<file path="src/rtl/psk_pkg.sv">
// Shared definitions for the PSK Tx frame arbiter: legal transmitter modes,
// arbiter FSM state encoding and the mode sanitizer used at grant time.
package psk_pkg;

  localparam logic [3:0] MODE_BPSK = 4'b0001;
  localparam logic [3:0] MODE_QPSK = 4'b0010;
  localparam logic [3:0] MODE_MIX  = 4'b0100;

  typedef enum logic [2:0] {
    ST_IDLE  = 3'd0,
    ST_PASS  = 3'd1,
    ST_ABORT = 3'd2,
    ST_FLUSH = 3'd3,
    ST_GAP   = 3'd4
  } arb_state_t;

  // Anything that is not one of the three one-hot modes falls back to BPSK,
  // so the modulator never sees an undefined MODE_CTRL code.
  function automatic logic [3:0] mode_sanitize(input logic [3:0] mode);
    logic [3:0] legal;
    case (mode)
      MODE_BPSK, MODE_QPSK, MODE_MIX: legal = mode;
      default:                        legal = MODE_BPSK;
    endcase
    return legal;
  endfunction

endpackage

</file>
<file path="src/rtl/psk_tx_frame_arbiter_if.sv">
// AXI-Stream byte bus with a per-frame mode request. The mode field is an
// input request on the source side and carries the active MODE_CTRL on the
// transmitter side.
interface psk_tx_frame_arbiter_if #(
  parameter int DATA_W = 8
);

  logic [DATA_W-1:0] tdata;
  logic              tvalid;
  logic              tlast;
  logic              tuser;
  logic              tready;
  logic [3:0]        mode;

  modport master (
    output tdata,
    output tvalid,
    output tlast,
    output tuser,
    output mode,
    input  tready
  );

  modport slave (
    input  tdata,
    input  tvalid,
    input  tlast,
    input  tuser,
    input  mode,
    output tready
  );

endinterface

</file>
<file path="src/rtl/psk_rr_arb2.sv">
// Two-way round-robin picker. rr_last names the source that won the previous
// grant; on a tie the other source wins. Purely combinational.
module psk_rr_arb2 (
  input  logic [1:0] req,
  input  logic       rr_last,
  output logic [1:0] gnt_onehot,
  output logic       rr_next
);

  // Pick a winner and report who should be remembered as last winner
  always_comb begin
    gnt_onehot = 2'b00;
    rr_next    = rr_last;
    case (req)
      2'b01: begin
        gnt_onehot = 2'b01;
        rr_next    = 1'b0;
      end
      2'b10: begin
        gnt_onehot = 2'b10;
        rr_next    = 1'b1;
      end
      2'b11: begin
        if (rr_last) begin
          gnt_onehot = 2'b01;
          rr_next    = 1'b0;
        end else begin
          gnt_onehot = 2'b10;
          rr_next    = 1'b1;
        end
      end
      default: begin
        gnt_onehot = 2'b00;
        rr_next    = rr_last;
      end
    endcase
  end

endmodule

</file>
<file path="src/rtl/psk_tx_frame_arbiter.sv">
// Frame-atomic arbiter sharing the PSK transmitter byte stream between two
// AXI-Stream sources. Ownership and MODE_CTRL change only between frames;
// an inter-frame gap is forced and a stalled frame is terminated with an
// abort beat so neither source can lock the modulator.
module psk_tx_frame_arbiter
  import psk_pkg::*;
#(
  parameter int DATA_W        = 8,
  parameter int GAP_CYCLES    = 16,
  parameter int STALL_TIMEOUT = 4096
) (
  input  logic                    clk_16M384,
  input  logic                    rst_16M384,
  psk_tx_frame_arbiter_if.slave   s0,
  psk_tx_frame_arbiter_if.slave   s1,
  psk_tx_frame_arbiter_if.master  m,
  output logic [3:0]              MODE_CTRL,
  output logic [1:0]              grant,
  output logic                    busy,
  output logic                    abort_pulse
);

  localparam logic [15:0] STALL_LIM = 16'(STALL_TIMEOUT - 1);
  localparam logic [15:0] STALL_MAX = 16'hFFFF;
  localparam logic [7:0]  GAP_LIM   = 8'(GAP_CYCLES - 1);

  arb_state_t        state;
  arb_state_t        state_nxt;
  logic              rr_last;
  logic [15:0]       stall_cnt;
  logic [7:0]        gap_cnt;
  logic              last_seen;

  logic [1:0]        arb_gnt;
  logic              arb_rr_next;

  // Owner-side view of the stream, selected by the registered grant
  logic              sel;
  logic [DATA_W-1:0] own_tdata;
  logic              own_tvalid;
  logic              own_tlast;
  logic              own_tuser;
  logic              own_hs;

  // Combinational outputs of the FSM
  logic [DATA_W-1:0] m_tdata_c;
  logic              m_tvalid_c;
  logic              m_tlast_c;
  logic              m_tuser_c;
  logic              s0_tready_c;
  logic              s1_tready_c;
  logic              abort_c;

  psk_rr_arb2 u_rr_arb2 (
    .req        ({s1.tvalid, s0.tvalid}),
    .rr_last    (rr_last),
    .gnt_onehot (arb_gnt),
    .rr_next    (arb_rr_next)
  );

  assign sel        = grant[1];
  assign own_tdata  = sel ? s1.tdata  : s0.tdata;
  assign own_tvalid = sel ? s1.tvalid : s0.tvalid;
  assign own_tlast  = sel ? s1.tlast  : s0.tlast;
  assign own_tuser  = sel ? s1.tuser  : s0.tuser;
  assign own_hs     = (state == ST_PASS) && own_tvalid && m.tready;

  // State register
  always_ff @(posedge clk_16M384 or posedge rst_16M384) begin
    if (rst_16M384) begin
      state <= ST_IDLE;
    end else begin
      state <= state_nxt;
    end
  end

  // Next-state decode
  always_comb begin
    state_nxt = state;
    case (state)
      ST_IDLE: begin
        if (arb_gnt != 2'b00) begin
          state_nxt = ST_PASS;
        end
      end
      ST_PASS: begin
        if (own_hs) begin
          if (own_tlast) begin
            state_nxt = ST_GAP;
          end
        end else if (stall_cnt == STALL_LIM) begin
          state_nxt = ST_ABORT;
        end
      end
      ST_ABORT: begin
        // A tlast already offered by the owner means the frame tail exists
        // upstream; no flush is needed to resynchronise the source.
        if (m.tready) begin
          if (last_seen || (own_tvalid && own_tlast)) begin
            state_nxt = ST_GAP;
          end else begin
            state_nxt = ST_FLUSH;
          end
        end
      end
      ST_FLUSH: begin
        if (own_tvalid && own_tlast) begin
          state_nxt = ST_GAP;
        end
      end
      ST_GAP: begin
        if (gap_cnt == GAP_LIM) begin
          state_nxt = ST_IDLE;
        end
      end
      default: state_nxt = ST_IDLE;
    endcase
  end

  // Output decode: zero-latency pass-through, abort beat, flush sink
  always_comb begin
    m_tdata_c   = '0;
    m_tvalid_c  = 1'b0;
    m_tlast_c   = 1'b0;
    m_tuser_c   = 1'b0;
    s0_tready_c = 1'b0;
    s1_tready_c = 1'b0;
    abort_c     = 1'b0;
    case (state)
      ST_PASS: begin
        m_tdata_c   = own_tdata;
        m_tvalid_c  = own_tvalid;
        m_tlast_c   = own_tlast;
        m_tuser_c   = own_tuser;
        s0_tready_c = ~sel & m.tready;
        s1_tready_c =  sel & m.tready;
      end
      ST_ABORT: begin
        m_tvalid_c = 1'b1;
        m_tlast_c  = 1'b1;
        m_tuser_c  = 1'b1;
        abort_c    = m.tready;
      end
      ST_FLUSH: begin
        s0_tready_c = ~sel;
        s1_tready_c =  sel;
      end
      default: begin
        m_tvalid_c = 1'b0;
      end
    endcase
  end

  assign m.tdata     = m_tdata_c;
  assign m.tvalid    = m_tvalid_c;
  assign m.tlast     = m_tlast_c;
  assign m.tuser     = m_tuser_c;
  assign m.mode      = MODE_CTRL;
  assign s0.tready   = s0_tready_c;
  assign s1.tready   = s1_tready_c;
  assign abort_pulse = abort_c;
  assign busy        = (state != ST_IDLE);

  // Grant, mode and round-robin history: set at frame start, grant dropped at gap entry
  always_ff @(posedge clk_16M384 or posedge rst_16M384) begin
    if (rst_16M384) begin
      grant     <= 2'b00;
      MODE_CTRL <= MODE_BPSK;
      rr_last   <= 1'b1;
    end else if ((state == ST_IDLE) && (arb_gnt != 2'b00)) begin
      grant     <= arb_gnt;
      MODE_CTRL <= mode_sanitize(arb_gnt[1] ? s1.mode : s0.mode);
      rr_last   <= arb_rr_next;
    end else if ((state != ST_GAP) && (state_nxt == ST_GAP)) begin
      grant     <= 2'b00;
    end
  end

  // Stall watchdog: cleared by every owner handshake, saturating otherwise
  always_ff @(posedge clk_16M384 or posedge rst_16M384) begin
    if (rst_16M384) begin
      stall_cnt <= '0;
    end else if (state != ST_PASS) begin
      stall_cnt <= '0;
    end else if (own_hs) begin
      stall_cnt <= '0;
    end else if (stall_cnt != STALL_MAX) begin
      stall_cnt <= stall_cnt + 16'd1;
    end
  end

  // Remember an offered but not yet accepted tlast from the owner
  always_ff @(posedge clk_16M384 or posedge rst_16M384) begin
    if (rst_16M384) begin
      last_seen <= 1'b0;
    end else if (state == ST_IDLE) begin
      last_seen <= 1'b0;
    end else if (((state == ST_PASS) || (state == ST_ABORT)) && own_tvalid && own_tlast && !own_hs) begin
      last_seen <= 1'b1;
    end
  end

  // Inter-frame gap counter
  always_ff @(posedge clk_16M384 or posedge rst_16M384) begin
    if (rst_16M384) begin
      gap_cnt <= '0;
    end else if (state != ST_GAP) begin
      gap_cnt <= '0;
    end else if (gap_cnt == GAP_LIM) begin
      gap_cnt <= '0;
    end else begin
      gap_cnt <= gap_cnt + 8'd1;
    end
  end

endmodule

</file>
<file path="src/flat_wrapper.sv">
// flat-port wrapper written by rule: the top's interface ports become plain ports
module psk_tx_frame_arbiter_flat import psk_pkg::*;
#(
  parameter int DATA_W        = 8,
  parameter int GAP_CYCLES    = 16,
  parameter int STALL_TIMEOUT = 4096
)
  (clk_16M384, rst_16M384, MODE_CTRL, grant, busy, abort_pulse, s0_tdata, s0_tvalid, s0_tlast, s0_tuser, s0_mode, s0_tready, s1_tdata, s1_tvalid, s1_tlast, s1_tuser, s1_mode, s1_tready, m_tdata, m_tvalid, m_tlast, m_tuser, m_mode, m_tready);
  psk_tx_frame_arbiter_if #(.DATA_W(DATA_W)) s0_i ();
  psk_tx_frame_arbiter_if #(.DATA_W(DATA_W)) s1_i ();
  psk_tx_frame_arbiter_if #(.DATA_W(DATA_W)) m_i ();
  input  logic clk_16M384;
  input  logic rst_16M384;
  output logic [3:0] MODE_CTRL;
  output logic [1:0] grant;
  output logic busy;
  output logic abort_pulse;
  input wire logic [$bits(s0_i.tdata)-1:0] s0_tdata;
  input wire logic [$bits(s0_i.tvalid)-1:0] s0_tvalid;
  input wire logic [$bits(s0_i.tlast)-1:0] s0_tlast;
  input wire logic [$bits(s0_i.tuser)-1:0] s0_tuser;
  input wire logic [$bits(s0_i.mode)-1:0] s0_mode;
  output wire logic [$bits(s0_i.tready)-1:0] s0_tready;
  input wire logic [$bits(s1_i.tdata)-1:0] s1_tdata;
  input wire logic [$bits(s1_i.tvalid)-1:0] s1_tvalid;
  input wire logic [$bits(s1_i.tlast)-1:0] s1_tlast;
  input wire logic [$bits(s1_i.tuser)-1:0] s1_tuser;
  input wire logic [$bits(s1_i.mode)-1:0] s1_mode;
  output wire logic [$bits(s1_i.tready)-1:0] s1_tready;
  output wire logic [$bits(m_i.tdata)-1:0] m_tdata;
  output wire logic [$bits(m_i.tvalid)-1:0] m_tvalid;
  output wire logic [$bits(m_i.tlast)-1:0] m_tlast;
  output wire logic [$bits(m_i.tuser)-1:0] m_tuser;
  output wire logic [$bits(m_i.mode)-1:0] m_mode;
  input wire logic [$bits(m_i.tready)-1:0] m_tready;
  assign s0_i.tdata = s0_tdata;
  assign s0_i.tvalid = s0_tvalid;
  assign s0_i.tlast = s0_tlast;
  assign s0_i.tuser = s0_tuser;
  assign s0_i.mode = s0_mode;
  assign s0_tready = s0_i.tready;
  assign s1_i.tdata = s1_tdata;
  assign s1_i.tvalid = s1_tvalid;
  assign s1_i.tlast = s1_tlast;
  assign s1_i.tuser = s1_tuser;
  assign s1_i.mode = s1_mode;
  assign s1_tready = s1_i.tready;
  assign m_tdata = m_i.tdata;
  assign m_tvalid = m_i.tvalid;
  assign m_tlast = m_i.tlast;
  assign m_tuser = m_i.tuser;
  assign m_mode = m_i.mode;
  assign m_i.tready = m_tready;
  psk_tx_frame_arbiter #(.DATA_W(DATA_W), .GAP_CYCLES(GAP_CYCLES), .STALL_TIMEOUT(STALL_TIMEOUT)) u_core (.clk_16M384(clk_16M384), .rst_16M384(rst_16M384), .s0(s0_i), .s1(s1_i), .m(m_i), .MODE_CTRL(MODE_CTRL), .grant(grant), .busy(busy), .abort_pulse(abort_pulse));
endmodule
</file>
<file path="config.mk">
export PLATFORM = asap7
export DESIGN_NAME = psk_tx_frame_arbiter_flat
export DESIGN_NICKNAME = d
export VERILOG_FILES = /design/src/rtl/psk_pkg.sv /design/src/rtl/psk_tx_frame_arbiter_if.sv /design/src/rtl/psk_rr_arb2.sv /design/src/rtl/psk_tx_frame_arbiter.sv /design/src/flat_wrapper.sv
export SDC_FILE = /design/constraint.sdc
export NUM_CORES = 1
export LEC_CHECK = 0
export BUFFER_PORTS_ARGS = -buffer_cell BUFx2_ASAP7_75t_R
export CAP_MARGIN = 20
export CORE_MARGIN = 2.5
export CORE_UTILIZATION = 50
export CORNER = TC
export DETAILED_ROUTE_END_ITERATION = 10
export HOLD_SLACK_MARGIN = 12.0
export PLACE_DENSITY = 0.76
export SETUP_SLACK_MARGIN = 20.0
export SYNTH_ARGS = -nofsm -noshare
export SYNTH_HDL_FRONTEND = slang
export SYNTH_SLANG_ARGS = --single-unit
</file>
<file path="constraint.sdc">
# times in ps, capacitances in fF
create_clock -name clk_16M384 -period 580 [get_ports clk_16M384]
set_clock_uncertainty 5 [all_clocks]
set_input_delay 58 -clock clk_16M384 [delete_from_list [all_inputs] [get_ports clk_16M384]]
set_output_delay 58 -clock clk_16M384 [all_outputs]
set_load 2 [all_outputs]
</file>
# Yosys cells after proc, flatten, opt, wreduce, memory -nomap -nowiden

Index checks and enable logic that the tools add are counted.
W data, S select, Z words.

Flip-flop bits (word level): 35
Bits in latches: 0
Memory bits (writable): 0
Bits in read-only memories: 0
Input bits: 33
Output and inout bits: 25
Logic and storage cells: 83
Memories kept: 0

Add/subtract/negate cells: 2
Multiply operators: 0
Divide/modulo/power cells: 0
Magnitude comparators: 0
Equality and inequality tests: 16
Shift-type cells: 0
Multiplexer cells: 35
Bitwise gates (word level): 3
Reduce and logical (&&, ||, !) cells: 20

Operators with widths:

| kind                    | count |
|---|---|
| $mux W16                | 3 |
| $mux W8                 | 4 |
| $mux W3                 | 8 |
| $add A16 B1 Y16 const B | 1 |
| $eq A16 B12 Y1 const B  | 1 |
| $ne A16 B16 Y1 const B  | 1 |
| $pmux W3 S5             | 1 |
| $pmux W1 S2             | 5 |
| $reduce_bool A3 Y1      | 3 |
| $add A8 B1 Y8 const B   | 1 |
| $eq A8 B4 Y1 const B    | 1 |
| $logic_and A1 B1 Y1     | 8 |
| $mux W4                 | 2 |
| $mux W1                 | 7 |
| $eq A3 B2 Y1 const B    | 2 |
| $eq A3 B3 Y1 const B    | 2 |
| $mux W2                 | 3 |
| $pmux W2 S3             | 1 |
| $reduce_bool A2 Y1      | 3 |
| $eq A2 B2 Y1 const B    | 2 |
| $eq A4 B1 Y1 const B    | 1 |
| $eq A4 B2 Y1 const B    | 1 |
| $eq A4 B3 Y1 const B    | 1 |
| $eq A3 B1 Y1 const B    | 1 |
| other kinds (11)        | 13 |

# Logic depth before layout (Yosys ltp)

Gate-level depths: netlist (run 1).

Word-level depth: 10
Depth in mapped cells: 7
Depth with buffers taken out: 5

# Hierarchy

A second synthesis (run 1) with hierarchy kept.

Cells, all modules: 229
Area, all modules: 31.289 sq um

Modules (own cells, without submodules):

| module               | times used | cells each | area each (sq um) | sequential area each (sq um) |
|---|---|---|---|---|
| psk_tx_frame_arbiter | 1          | 223        | 30.662            | 12.889 |
| psk_rr_arb2          | 1          | 6          | 0.627             | 0.000 |

# Worst setup path before layout (run 1)

Ideal clock, no wire load.

Kind: reg-to-reg
Start point: register u_core.stall_cnt[0]
End point: register u_core.stall_cnt[1]
Setup time: 8.5 ps
Arrival time: 290.2 ps
Slack: 276.3 ps
Stages on the path, launching flop included: 8
Buffers on the path: 2
Period minus slack after synthesis: 303.7 ps
Cell sequence: DFFASRHQNx1 -> OR5x1 -> BUFx6f -> OR4x1 -> AOI211x1 -> BUFx6f -> OAI21x1 -> OA211x2

Longest elaborated chain between the ends: 4
Elaborated cells between the ends (all ways): 6
Classes of those cells: add/sub: 1; eq/ne: 1; mux: 3; reduce/logical: 1

RTL lines:

| what                     | RTL line                    | source |
|---|---|---|
| start: declaration       | psk_tx_frame_arbiter.sv:30  | `logic [15:0] stall_cnt;` |
| start signal: assignment | psk_tx_frame_arbiter.sv:188 | `stall_cnt <= stall_cnt + 16'd1;` |
| $add A16 B1 Y16          | psk_tx_frame_arbiter.sv:188 |  |
| $mux W16                 | psk_tx_frame_arbiter.sv:187 | `end else if (stall_cnt != STALL_MAX) begin` |
| $mux W16                 | psk_tx_frame_arbiter.sv:185 | `end else if (own_hs) begin` |
| $mux W16                 | psk_tx_frame_arbiter.sv:183 | `end else if (state != ST_PASS) begin` |

Several ways; a longest one is shown, not always the timed one. The select of a mux whose other input is x is not followed.
A chain may end at the register's enable or synchronous reset.

# Final worst setup path (run 1)

Start point: register u_core.grant[1]
End point: register u_core.stall_cnt[8]

Longest elaborated chain between the ends: 5
Elaborated cells between the ends (all ways): 6
Classes of those cells: mux: 3; reduce/logical: 3

RTL lines:

| what                                 | RTL line                    | source |
|---|---|---|
| start: declaration                   | psk_tx_frame_arbiter.sv:18  | `output logic [1:0] grant,` |
| start signal: assignment             | psk_tx_frame_arbiter.sv:171 | `grant <= arb_gnt;` |
| $mux W1 (*)                          | psk_tx_frame_arbiter.sv:63  | `assign own_tvalid = sel ? s1.tvalid : s0.tvalid;` |
| $logic_and A1 B1 Y1 (*) (2 in a row) | psk_tx_frame_arbiter.sv:66  | `assign own_hs = (state == ST_PASS) && own_tvalid && m.tready;` |
| $mux W16                             | psk_tx_frame_arbiter.sv:185 |  |
| $mux W16                             | psk_tx_frame_arbiter.sv:183 |  |

Every way passes the cells marked *; elsewhere a longest branch is shown, timed or not.

==> results of run 1 <==
## cell usage after synthesis, types with 3 or more instances
cell and n:
DFFASRHQNx1 34, AND2x2 25, AO21x1 25, INVx1 23, AND3x1 17, OR3x1 15
NAND2x1 12, BUFx2 11, OAI21x1 10, OR4x1 9, OA211x2 7, AOI21x1 6
XOR2x2 6, OA21x2 5, AO32x1 3, NOR2x1 3, OR2x2 3
## worst reg2reg max path: stages, from the launching register on
cell	delay, ps
DFFASRHQNx1	96
INVx1	68
AO21x1	49
AOI211x1	86
OR3x1	50
OA211x2	33
## cells by family (layout without fill, tap and decap cells)
kind of cell              after synthesis  count (layout)
and+or+nand+nor                        90              90
AOI/OAI and AO/OA                      62              62
buffers and inverters                  36              87
DFF                                    34              34
xor gates and xnor gates                7               7
other                                   2              36
## per-stage QoR
stage | setup WS (ps) | power (mW)
detailed placement | 196 | 0.205
CTS | 193 | 0.241
finish | 192 | 0.239
global route | 173 | 0.251
global placement | 202 | 0.203
floorplan | 276 | 0.175
## sequential cells by signal, indices dropped and copies added, names as in the netlist
register          cells
u_core.gap_cnt        8
u_core.last_seen      1
u_core.grant          2
u_core.rr_last        1
u_core.stall_cnt     16
u_core.state          3
u_core.MODE_CTRL      3
## power by group through the flow
stage	logic (mW)	clock network, mW	registers [mW]
global route	0.136	0.0408	0.0736
CTS	0.131	0.0379	0.0724
global placement	0.130	0	0.0736
floorplan	0.104	0	0.0706
finish	0.130	0.0372	0.0724
detailed placement	0.131	0	0.0742
## worst max-delay path by stage
stage	to	slack, ps
global placement	u_core.stall_cnt[4]	202
global route	u_core.stall_cnt[4]	173
finish	u_core.stall_cnt[8]	192
floorplan	u_core.stall_cnt[1]	276
detailed placement	u_core.stall_cnt[4]	196
CTS	u_core.stall_cnt[8]	193
## placed cells by master (no fill, tap or decap), drive strengths merged, types with 5 or more instances in the layout
cell       netlist  final
BUF             13     61
DFFASRHQN       34     34
TIEHI            1     34
INV             23     26
AND2            25     25
AO21            25     25
AND3            17     17
OR3             15     15
NAND2           12     12
OAI21           10     10
OR4              9      9
OA211            7      7
AOI21            6      6
XOR2             6      6
OA21             5      5
## cell type report
class	instances	area (sq um)	share of cell area (%)
clock inverters	3	0.248	0.654
inverters	23	1.01	2.65
well taps	56	1.63	4.31
repair buffers	56	4.10	10.8
clock buffers	5	0.365	0.962
flip-flops and latches	34	12.9	34.0
tie cells	36	1.57	4.15
multi-input cells	159	16.1	42.5
## routing by layer
| layer | GRT usage, % | vias to the layer above | routed length, microns | part of all wire [%] |
|---|---|---|---|---|
| M1 | - | 931 | - | - |
| M5 | 1.95 | 0 | 34 | 5.0 |
| M3 | 8.59 | 169 | 298 | 44 |
| M7 | 0 | - | 0 | 0 |
| M4 | 2.28 | 33 | 87 | 13 |
| M6 | 0 | 0 | 0 | 0 |
| M2 | 11.6 | 1284 | 263 | 39 |
==> results.md, run 1 <==
* Most instantiated flip-flop cell in the synthesis netlist: DFFASRHQNx1
* Register bit total from synthesis at 34
* Cell area after placement at 37.3 sq um
* Source of the critical timing path: u_core.grant[1]
* H-Tree Level Count at 2
* Number of buffers inserted during clock tree synthesis at 5
* Highest net fanout along the worst path at 15
* Sequential element share of the synthesized area at 41.3%
* Summed negative setup slack over all endpoints at 0 ps
* Reg-to-reg critical path startpoint: u_core.grant[1]
* Leakage power figure at between 20 and 30 nW
* CP endpoint kind: flop
* Achievable clock frequency at 2.58 GHz
* Number of buffer cells added on primary ports at 55
* Total number of vias at 2,417
* Final-report setup violation count at 0
* Layout filler cell count at around 340
* Number of buffers on the longest clock path at 2
* Normalized max-slew margin at 54.5%
* Number of I/O pins at 58
* Clock transition at path regs at 37 ps
* DIE WIDTH at 12.9 microns
* Switching share of power at 44.4%
* Cells resized by post-CTS repair at 0
* Initial DRC Count at 74
* Synthesized area per cell at 0.135 sq um
* Number of warnings printed during yosys synthesis at 1
* Aggregate global-route resource usage at 4.97%
* Worst hold margin at 27.5 ps
* PD cells at approximately 6300 nW/um^2
* Initial Utilization at between 50 and 60%
* Routability-driven placement congestion ratio at 0.533
* Final instance area at 37.9 sq um
* # nets final at 348
* Top cell family by delay on the critical path: compound AO/OA/AOI/OAI gates
* Number of buffers inserted for hold repair after clock tree synthesis at 0
* Placed Instances at 364
* Total Routed Length at roughly 680 microns
* Number of buffer and inverter instances along the worst setup path at 1
* Crit path depth at 5
* Largest net degree at the start of global routing at 35
* Class of the tightest hold or removal check: input pin to asynchronous set/reset pin
* Non-filler instance count after layout at 372
* Area fraction in compound gates after synthesis at between 20% and 30%
* Actual slew at the worst max-slew pin at 146 ps
* Cell internal power dissipation at 133 uW
* Antenna Diode Count at 0
* Via count of the first global-routing pass at 2,128
* Switching power at approximately 110 uW
* Share of total power in sequential cells at 30.3%
* Post-CTS Setup Repair Bufs at 0
* Global route overflow at 0
* Dominant cells by area after synthesis: DFFASRHQNx1 41%, AND2x2 7.0%, AO21x1 7.0%
* Synth unique cells at 31
* Detail Placement HPWL at 547 microns
* Clock tree from TritonCTS: done
* Combinational group share of total power at between 50% and 60%
* Maximum capacitance violations at 0
* Final period demand of the worst path at 388 ps
* Area of the die at 166 sq um
* Count of final max-slew check failures at 0
* Vias per std cell at 6.50
* Worst Path Arrival at 434 ps
* Chip Height at between 10 and 15 microns
* CP startpoint kind: flop
* Core utilization of the finished layout at between 60 and 70%
* Number of nets still failing antenna checks after routing at 0
* Most area-hungry cell type in the Yosys netlist: DFFASRHQNx1
* Count of mapped cells out of synthesis at 231
* Area share of and/or/nand/nor cells after synthesis at 26.5%
* Mapped Area at 31.2 sq um
* Library cell contributing the largest single delay on the critical path: DFFASRHQNx1
* Critical path cell sequence: INVx1, AO21x1, AOI211x1, OR3x1, OA211x2
* Post-synthesis share of cell area spent on xor and xnor gates at 3.60%
* DRC violations left at 0
* Delay of the slowest cell on the worst path at 96 ps
* Cells on worst reg2reg path at 5
* Number of hold-slack violations in the final timing report at 0
* Startpoint-to-endpoint class of the critical path: flop to flop
* VDD IR-drop max at roughly 0.0014 V
* Largest family of logic cells by synthesized area: simple AND/OR/NAND/NOR gates
* Layout overhead on the synthesized area at 21.6%
* Row count at 28
* Post-detailed-route wirelength per cell at between 1.5 and 2 microns
* Share of final-layout standard cells stronger than drive strength 1 at between 30% and 40%
* Share of synthesized registers carrying an async set or reset at between 90% and 100%
* Setup slack on the worst flop-to-flop path at roughly 190 ps
* Library cell used as clock root buffer: BUFx2
* Area share of the leading cell type in the synthesized netlist at 41.3%
* TritonCTS Sinks at 34
* Fraction of the mapped netlist area in adder cells at 0%
* Outcome: finished, final reports clean
* RSZ-0062 raised after global routing: false
* DRT Pass-1 Iters at 3
* Wire length of the first global-routing pass at 1060 microns
* CP required at 626 ps
* End of the worst register-to-register path: u_core.stall_cnt[8]
* Post-route fraction of the period consumed by the critical path at approximately 67%
* Latest clock arrival within the worst-skew pair at 54 ps
* Core Region at around 59 sq um
* Share of total power in the clock network at 15.5%
No activity file was read; power rests on OpenSTA's default activity.
==> run 2, diff against run 1 <==
Clock period 580 ps to 385 ps, I/O delays scaled along.
==> results.md, run 2 (same netlist as run 1, synthesis figures left out) <==
* Delay of the slowest cell on the worst path at 81 ps (-15 ps)
* Cells resized by post-CTS repair at 0 (unchanged)
* Core Region at 59.2 sq um (unchanged)
* Outcome: finished, final reports clean
* Library cell contributing the largest single delay on the critical path: OR5x1
* RSZ-0062 raised after global routing: false
* Count of final max-slew check failures at 0 (unchanged)
* DRC violations left at 0 (unchanged)
* Antenna Diode Count at 0 (unchanged)
* Chip Height at 12.9 microns (unchanged)
* Final instance area at 38.5 sq um (+1.7%)
* Cell internal power dissipation at 220 uW (+65%)
* Layout filler cell count at 329 (-1.8%)
* Initial DRC Count at 50 (-32%)
* Summed negative setup slack over all endpoints at 0 ps (unchanged)
* Achievable clock frequency at 2.91 GHz (+13%)
* Storage cell area at 12.9 sq um (unchanged)
* Number of buffer cells added on primary ports at 55 (unchanged)
* Initial Utilization at 52.7% (unchanged)
* Area occupied by multi-input gates at 16.1 sq um (unchanged)
* Combinational group share of total power at 52.4% (-1.8 points)
* PD cells at 9780 nW/um^2 (+55%)
* Hold Startpoint: s1_tvalid
* Actual slew at the worst max-slew pin at 117 ps (-28.1 ps)
* Global route overflow at 0 (unchanged)
* Clock transition at path regs at 33 ps (-4 ps)
* Final-report setup violation count at 0 (unchanged)
* CP startpoint kind: flop
* Largest net degree at the start of global routing at 18 (-49%)
* Setup slack on the worst flop-to-flop path at 42 ps (-150 ps)
* Via count of the first global-routing pass at 2,167 (+1.8%)
* Normalized max-slew margin at 63.3% (+8.8 points)
* Clock tree from TritonCTS: done
* Share of total power in sequential cells at 29.0% (-1.3 points)
* Register with the most flip-flops: u_core.stall_cnt
* Post-detailed-route wirelength per cell at 1.79 microns (-2.8%)
* Maximum capacitance violations at 0 (unchanged)
* CP required at 415 ps (-211 ps)
* Hold EP: u_core.grant[0]
* Share of total power in the clock network at 18.6% (+3.1 points)
* Cell count of the worst hold path at 3
* Total number of vias at 2,401 (-0.66%)
* Library cell used as clock root buffer: BUFx2
* TritonCTS Sinks at 34 (unchanged)
* Latest clock arrival within the worst-skew pair at 53 ps (-2 ps)
* Vias per std cell at 6.37 (-2.0%)
* Cells on worst reg2reg path at 6 (+1)
* Routability-driven placement congestion ratio at 0.527 (-1.2%)
* Class of the tightest hold or removal check: input pin to flop
* Critical path cell sequence: OR5x1, OR4x1, AOI211x1, BUFx3, OR3x1, AND3x1
* Number of buffers on the longest clock path at 2 (unchanged)
* Number of I/O pins at 58 (unchanged)
* DIE WIDTH at 12.9 microns (unchanged)
* Detail Placement HPWL at 550 microns (+0.64%)
* Total Routed Length at 673 microns (-1.5%)
* CP endpoint kind: flop
* Largest regs: u_core.stall_cnt (16), u_core.gap_cnt (8)
* Most common library cell in the layout ignoring fill and taps: BUFx2
* End of the worst register-to-register path: u_core.stall_cnt[7]
* Reg-to-reg critical path startpoint: u_core.stall_cnt[0]
* Post-route fraction of the period consumed by the critical path at 89.2% (+22 points)
* Worst hold margin at 16.4 ps (-11.1 ps)
* Number of buffers inserted during clock tree synthesis at 5 (unchanged)
* Layout overhead on the synthesized area at 23.6%
* Aggregate global-route resource usage at 4.86% (-0.10 points)
* Area of the die at 166 sq um (unchanged)
* Worst Path Arrival at 374 ps (-60 ps)
* Number of flip-flops in the largest register at 16 (unchanged)
* Share of final-layout standard cells stronger than drive strength 1 at 36.8% (+1.0 points)
* Startpoint-to-endpoint class of the critical path: flop to flop
* # nets final at 353 (+1.4%)
* Leakage power figure at 27.5 nW (+3.4%)
* H-Tree Level Count at 2 (unchanged)
* Highest net fanout along the worst path at 12 (-3)
* Final period demand of the worst path at 343 ps (-45.0 ps)
* Cell area after placement at 37.6 sq um (+0.70%)
* Switching power at 157 uW (+48%)
* Number of nets still failing antenna checks after routing at 0 (unchanged)
* Top library cells by usage in the layout, fill and taps aside: 62 x BUFx2, 34 x DFFASRHQNx1, 34 x TIEHIx1
* Number of hold-slack violations in the final timing report at 0 (unchanged)
* Wire length of the first global-routing pass at 1050 microns (-1.1%)
* DRT Pass-1 Iters at 4 (+1)
* VDD IR-drop max at 0.00247 V (+71%)
* Row count at 28 (unchanged)
* Switching share of power at 41.7% (-2.7 points)
-- run 2: cell types whose count changed in the layout (fill, tap and decap cells not counted) --
cell / previous run / this run
BUFx10: 0 / 1
BUFx8: 0 / 1
INVx4: 0 / 1
BUFx3: 1 / 4
BUFx2: 60 / 62
INVx3: 2 / 0
INVx5: 1 / 0
-- run 2: timing repair --
item                      in CTS  in global routing
setup buffers                  0                  0
hold endpoints to repair      10                  0
hold buffers                   2                  0
-- run 2: worst max-delay path: cells and delay by family, from the launching register on --
family	cells	cell delay, ps
buffers and inverters	1	33
flip-flops	1	79
AND/OR/NAND/NOR	4	189
AO/OA/AOI/OAI	1	19
-- run 2: power groups by stage --
| stage | clock network [mW] | logic [mW] | registers, mW |
|---|---|---|---|
| final | 0.0702 | 0.197 | 0.109 |
| after global routing | 0.0746 | 0.208 | 0.111 |
| after CTS | 0.0714 | 0.200 | 0.109 |
| after detailed placement | 0 | 0.199 | 0.112 |
| after global placement | 0 | 0.198 | 0.111 |
| after floorplan | 0 | 0.157 | 0.106 |
-- run 2: final cells by class --
type,instances,share of cell area (%)
clock inverter,1,0.227
tap,56,4.24
sequential,34,33.4
tie,36,4.09
multi-input combinational,159,41.8
timing repair buffer,61,11.7
inverter,23,2.61
clock buffer,7,1.93
-- run 2: worst max path at each step --
stage	startpoint	endpoint	depth (start not counted)	slack (ps)
floorplan	u_core.stall_cnt[0]	u_core.stall_cnt[1]	7	81
global placement	u_core.stall_cnt[0]	u_core.stall_cnt[3]	6	50
detailed placement	u_core.stall_cnt[0]	u_core.stall_cnt[3]	6	46
CTS	u_core.stall_cnt[0]	u_core.stall_cnt[7]	6	44
global route	u_core.stall_cnt[0]	u_core.stall_cnt[7]	6	33
finish	u_core.stall_cnt[0]	u_core.stall_cnt[7]	6	42
-- run 2: metrics by stage --
stage	std cells	util, %	power [mW]	setup slack (ps)
floorplan	265	-	0.263	81.3
global placement	367	63.4	0.309	49.6
detailed placement	367	63.4	0.311	45.9
CTS	377	65.1	0.381	44.3
global route	377	65.1	0.393	32.7
finish	377	65.1	0.377	41.7
-- run 2: layer usage --
metal | wire, microns | track usage (%)
M3 | 295 | 8.75
M5 | 33 | 1.88
M6 | 0 | 0
M2 | 274 | 11.5
M7 | 0 | 0
M4 | 69 | 1.63
==> run 3, diff against run 2 <==
Settings changed: CORE_UTILIZATION 50 to 55, PLACE_DENSITY 0.76 to not set, PLACE_DENSITY_LB_ADDON set to 0.12.
==> results.md, run 3 (same netlist as run 1, synthesis figures left out) <==
* Number of nets still failing antenna checks after routing at 0 (unchanged)
* CP endpoint kind: flop
* Final period demand of the worst path at 335 ps (-8.63 ps)
* Share of final-layout standard cells stronger than drive strength 1 at 37.0% (+0.20 points)
* Initial DRC Count at 76 (+52%)
* Number of buffer cells added on primary ports at 55 (unchanged)
* Worst hold margin at 16.9 ps (+0.498 ps)
* Source of the critical timing path: u_core.stall_cnt[12]
* Leakage power figure at 27.7 nW (+0.79%)
* Startpoint-to-endpoint class of the critical path: flop to flop
* Core Region at 54.3 sq um (-8.2%)
* Total number of vias at 2,453 (+2.2%)
* Antenna Diode Count at 0 (unchanged)
* Hold Startpoint: s1_tvalid
* End of the worst register-to-register path: u_core.stall_cnt[1]
* Library cell used as clock root buffer: BUFx2
* Share of total power in sequential cells at 28.0% (-1.0 points)
* Most common library cell in the layout ignoring fill and taps: BUFx2
* Number of buffers on the longest clock path at 2 (unchanged)
* CP startpoint kind: flop
* Wire length of the first global-routing pass at 1070 microns (+2.5%)
* Layout overhead on the synthesized area at 23.7% (about the same)
* Number of buffers inserted during clock tree synthesis at 5 (unchanged)
* Vias per std cell at 6.52 (+2.4%)
* Layout filler cell count at 314 (-4.6%)
* Largest regs: u_core.stall_cnt (16), u_core.gap_cnt (8)
* Row count at 27 (-3.6%)
* Clock transition at path regs at 34 ps (about the same)
* Top library cells by usage in the layout, fill and taps aside: 62 x BUFx2, 34 x DFFASRHQNx1, 34 x TIEHIx1
* DRC violations left at 0 (unchanged)
* Clock tree from TritonCTS: done
* Cells resized by post-CTS repair at 0 (unchanged)
* Via count of the first global-routing pass at 2,165 (-0.092%)
* Achievable clock frequency at 2.99 GHz (+2.6%)
* Global route overflow at 0 (unchanged)
* Share of total power in the clock network at 18.5% (about the same)
* Cells on worst reg2reg path at 6 (unchanged)
* Setup slack on the worst flop-to-flop path at 50 ps (+9 ps)
* Outcome: finished, final reports clean
* Latest clock arrival within the worst-skew pair at 53 ps (about the same)
* Count of final max-slew check failures at 0 (unchanged)
* Normalized max-slew margin at 38.3% (-25 points)
* Post-route fraction of the period consumed by the critical path at 86.9% (-2.2 points)
* Actual slew at the worst max-slew pin at 197 ps (+79.9 ps)
* # nets final at 354 (+0.28%)
* Cell internal power dissipation at 221 uW (+0.70%)
* Combinational group share of total power at 53.6% (+1.2 points)
* Total Routed Length at 683 microns (+1.5%)
* Switching power at 157 uW (+0.20%)
* Worst Path Arrival at 377 ps (+3 ps)
* H-Tree Level Count at 2 (unchanged)
* DRT Pass-1 Iters at 3 (-1)
* Detail Placement HPWL at 547 microns (-0.53%)
* Maximum capacitance violations at 0 (unchanged)
* RSZ-0062 raised after global routing: false
* VDD IR-drop max at 0.00281 V (+14%)
* CP required at 427 ps (+12 ps)
* Switching share of power at 41.6% (-0.12 points)
* Post-detailed-route wirelength per cell at 1.82 microns (+1.8%)
* Number of I/O pins at 58 (unchanged)
* Register with the most flip-flops: u_core.stall_cnt
* Number of hold-slack violations in the final timing report at 0 (unchanged)
* Chip Height at 12.5 microns (-2.8%)
* Initial Utilization at 57.4% (+4.7 points)
* Aggregate global-route resource usage at 5.35% (+0.49 points)
* Number of flip-flops in the largest register at 16 (unchanged)
* Area of the die at 157 sq um (-5.6%)
* Routability-driven placement congestion ratio at 0.554 (+5.1%)
* Summed negative setup slack over all endpoints at 0 ps (unchanged)
* Total power of the final layout at 379 uW (+0.49%)
* TritonCTS Sinks at 34 (unchanged)
* Highest net fanout along the worst path at 8 (-4)
* DIE WIDTH at 12.5 microns (-2.8%)
* Final-report setup violation count at 0 (unchanged)
* Class of the tightest hold or removal check: input pin to flop
* Reg-to-reg critical path startpoint: u_core.stall_cnt[12]
* Largest net degree at the start of global routing at 23 (+5)
* PD cells at 9820 nW/um^2 (+0.42%)
* Critical path capture point: u_core.stall_cnt[1]
run 3: changes by cell type in the layout (fill, tap and decap cells not counted):
cell	change
BUFx3	+1
run 3: cell type report:
| type | count | area [sq um] | share of cell area (%) |
|---|---|---|---|
| multi-input combinational | 159 | 16.1 | 41.7 |
| sequential | 34 | 12.9 | 33.4 |
| timing repair buffer | 62 | 4.59 | 11.9 |
| tap | 54 | 1.57 | 4.08 |
| tie | 36 | 1.57 | 4.08 |
| inverter | 23 | 1.01 | 2.61 |
| clock buffer | 7 | 0.744 | 1.93 |
| clock inverter | 1 | 0.0875 | 0.227 |
run 3: timing repair:
item	4_1_cts	5_1_grt
hold endpoints to repair	0	2
hold buffers	0	2
setup buffers	0	0
run 3: power by group through the flow:
stage / registers [mW] / logic (mW) / clock network (mW)
floorplan: 0.106 / 0.157 / 0
global placement: 0.108 / 0.203 / 0
detailed placement: 0.109 / 0.204 / 0
CTS: 0.106 / 0.205 / 0.0709
global route: 0.107 / 0.215 / 0.0743
finish: 0.106 / 0.203 / 0.0700
run 3: worst min-delay path by stage:
stage                                to  cells past startpoint  slack [ps]
floorplan                u_core.rr_last                      2          49
global placement    u_core.MODE_CTRL[1]                      1          52
detailed placement  u_core.MODE_CTRL[1]                      1          53
CTS                 u_core.MODE_CTRL[1]                      4          13
global route            u_core.grant[0]                      3          15
finish                  u_core.grant[0]                      3          17
run 3: through the flow:
step | cells | utilization [%] | setup slack [ps] | area (sq um)
6_report | 376 | 71.0 | 50.3 | 38.6
5_1_grt | 376 | 71.0 | 40.4 | 38.6
4_1_cts | 374 | 70.7 | 53.4 | 38.4
3_5_place_dp | 366 | 69.2 | 58.6 | 37.6
3_3_place_gp | 366 | 69.2 | 60.1 | 37.6
2_1_floorplan | 265 | - | 81.3 | 32.7
run 3: critical path, cell delays in order, from the launching register on:
cell         delay [ps]
DFFASRHQNx1          82
OR4x1                52
OR4x1                46
AOI211x1             55
BUFx3                39
OAI21x1              11
OA211x2              37
run 3: layer usage:
metal / routed length (microns) / up-vias / share of wire (%) / track usage (%)
M4: 74 / 35 / 11 / 2.18
M6: 0 / 0 / 0 / 0
M5: 43 / 0 / 6.3 / 2.54
M1: - / 943 / - / -
M3: 300 / 166 / 44 / 9.47
M2: 264 / 1309 / 39 / 12.1
M7: 0 / - / 0 / 0
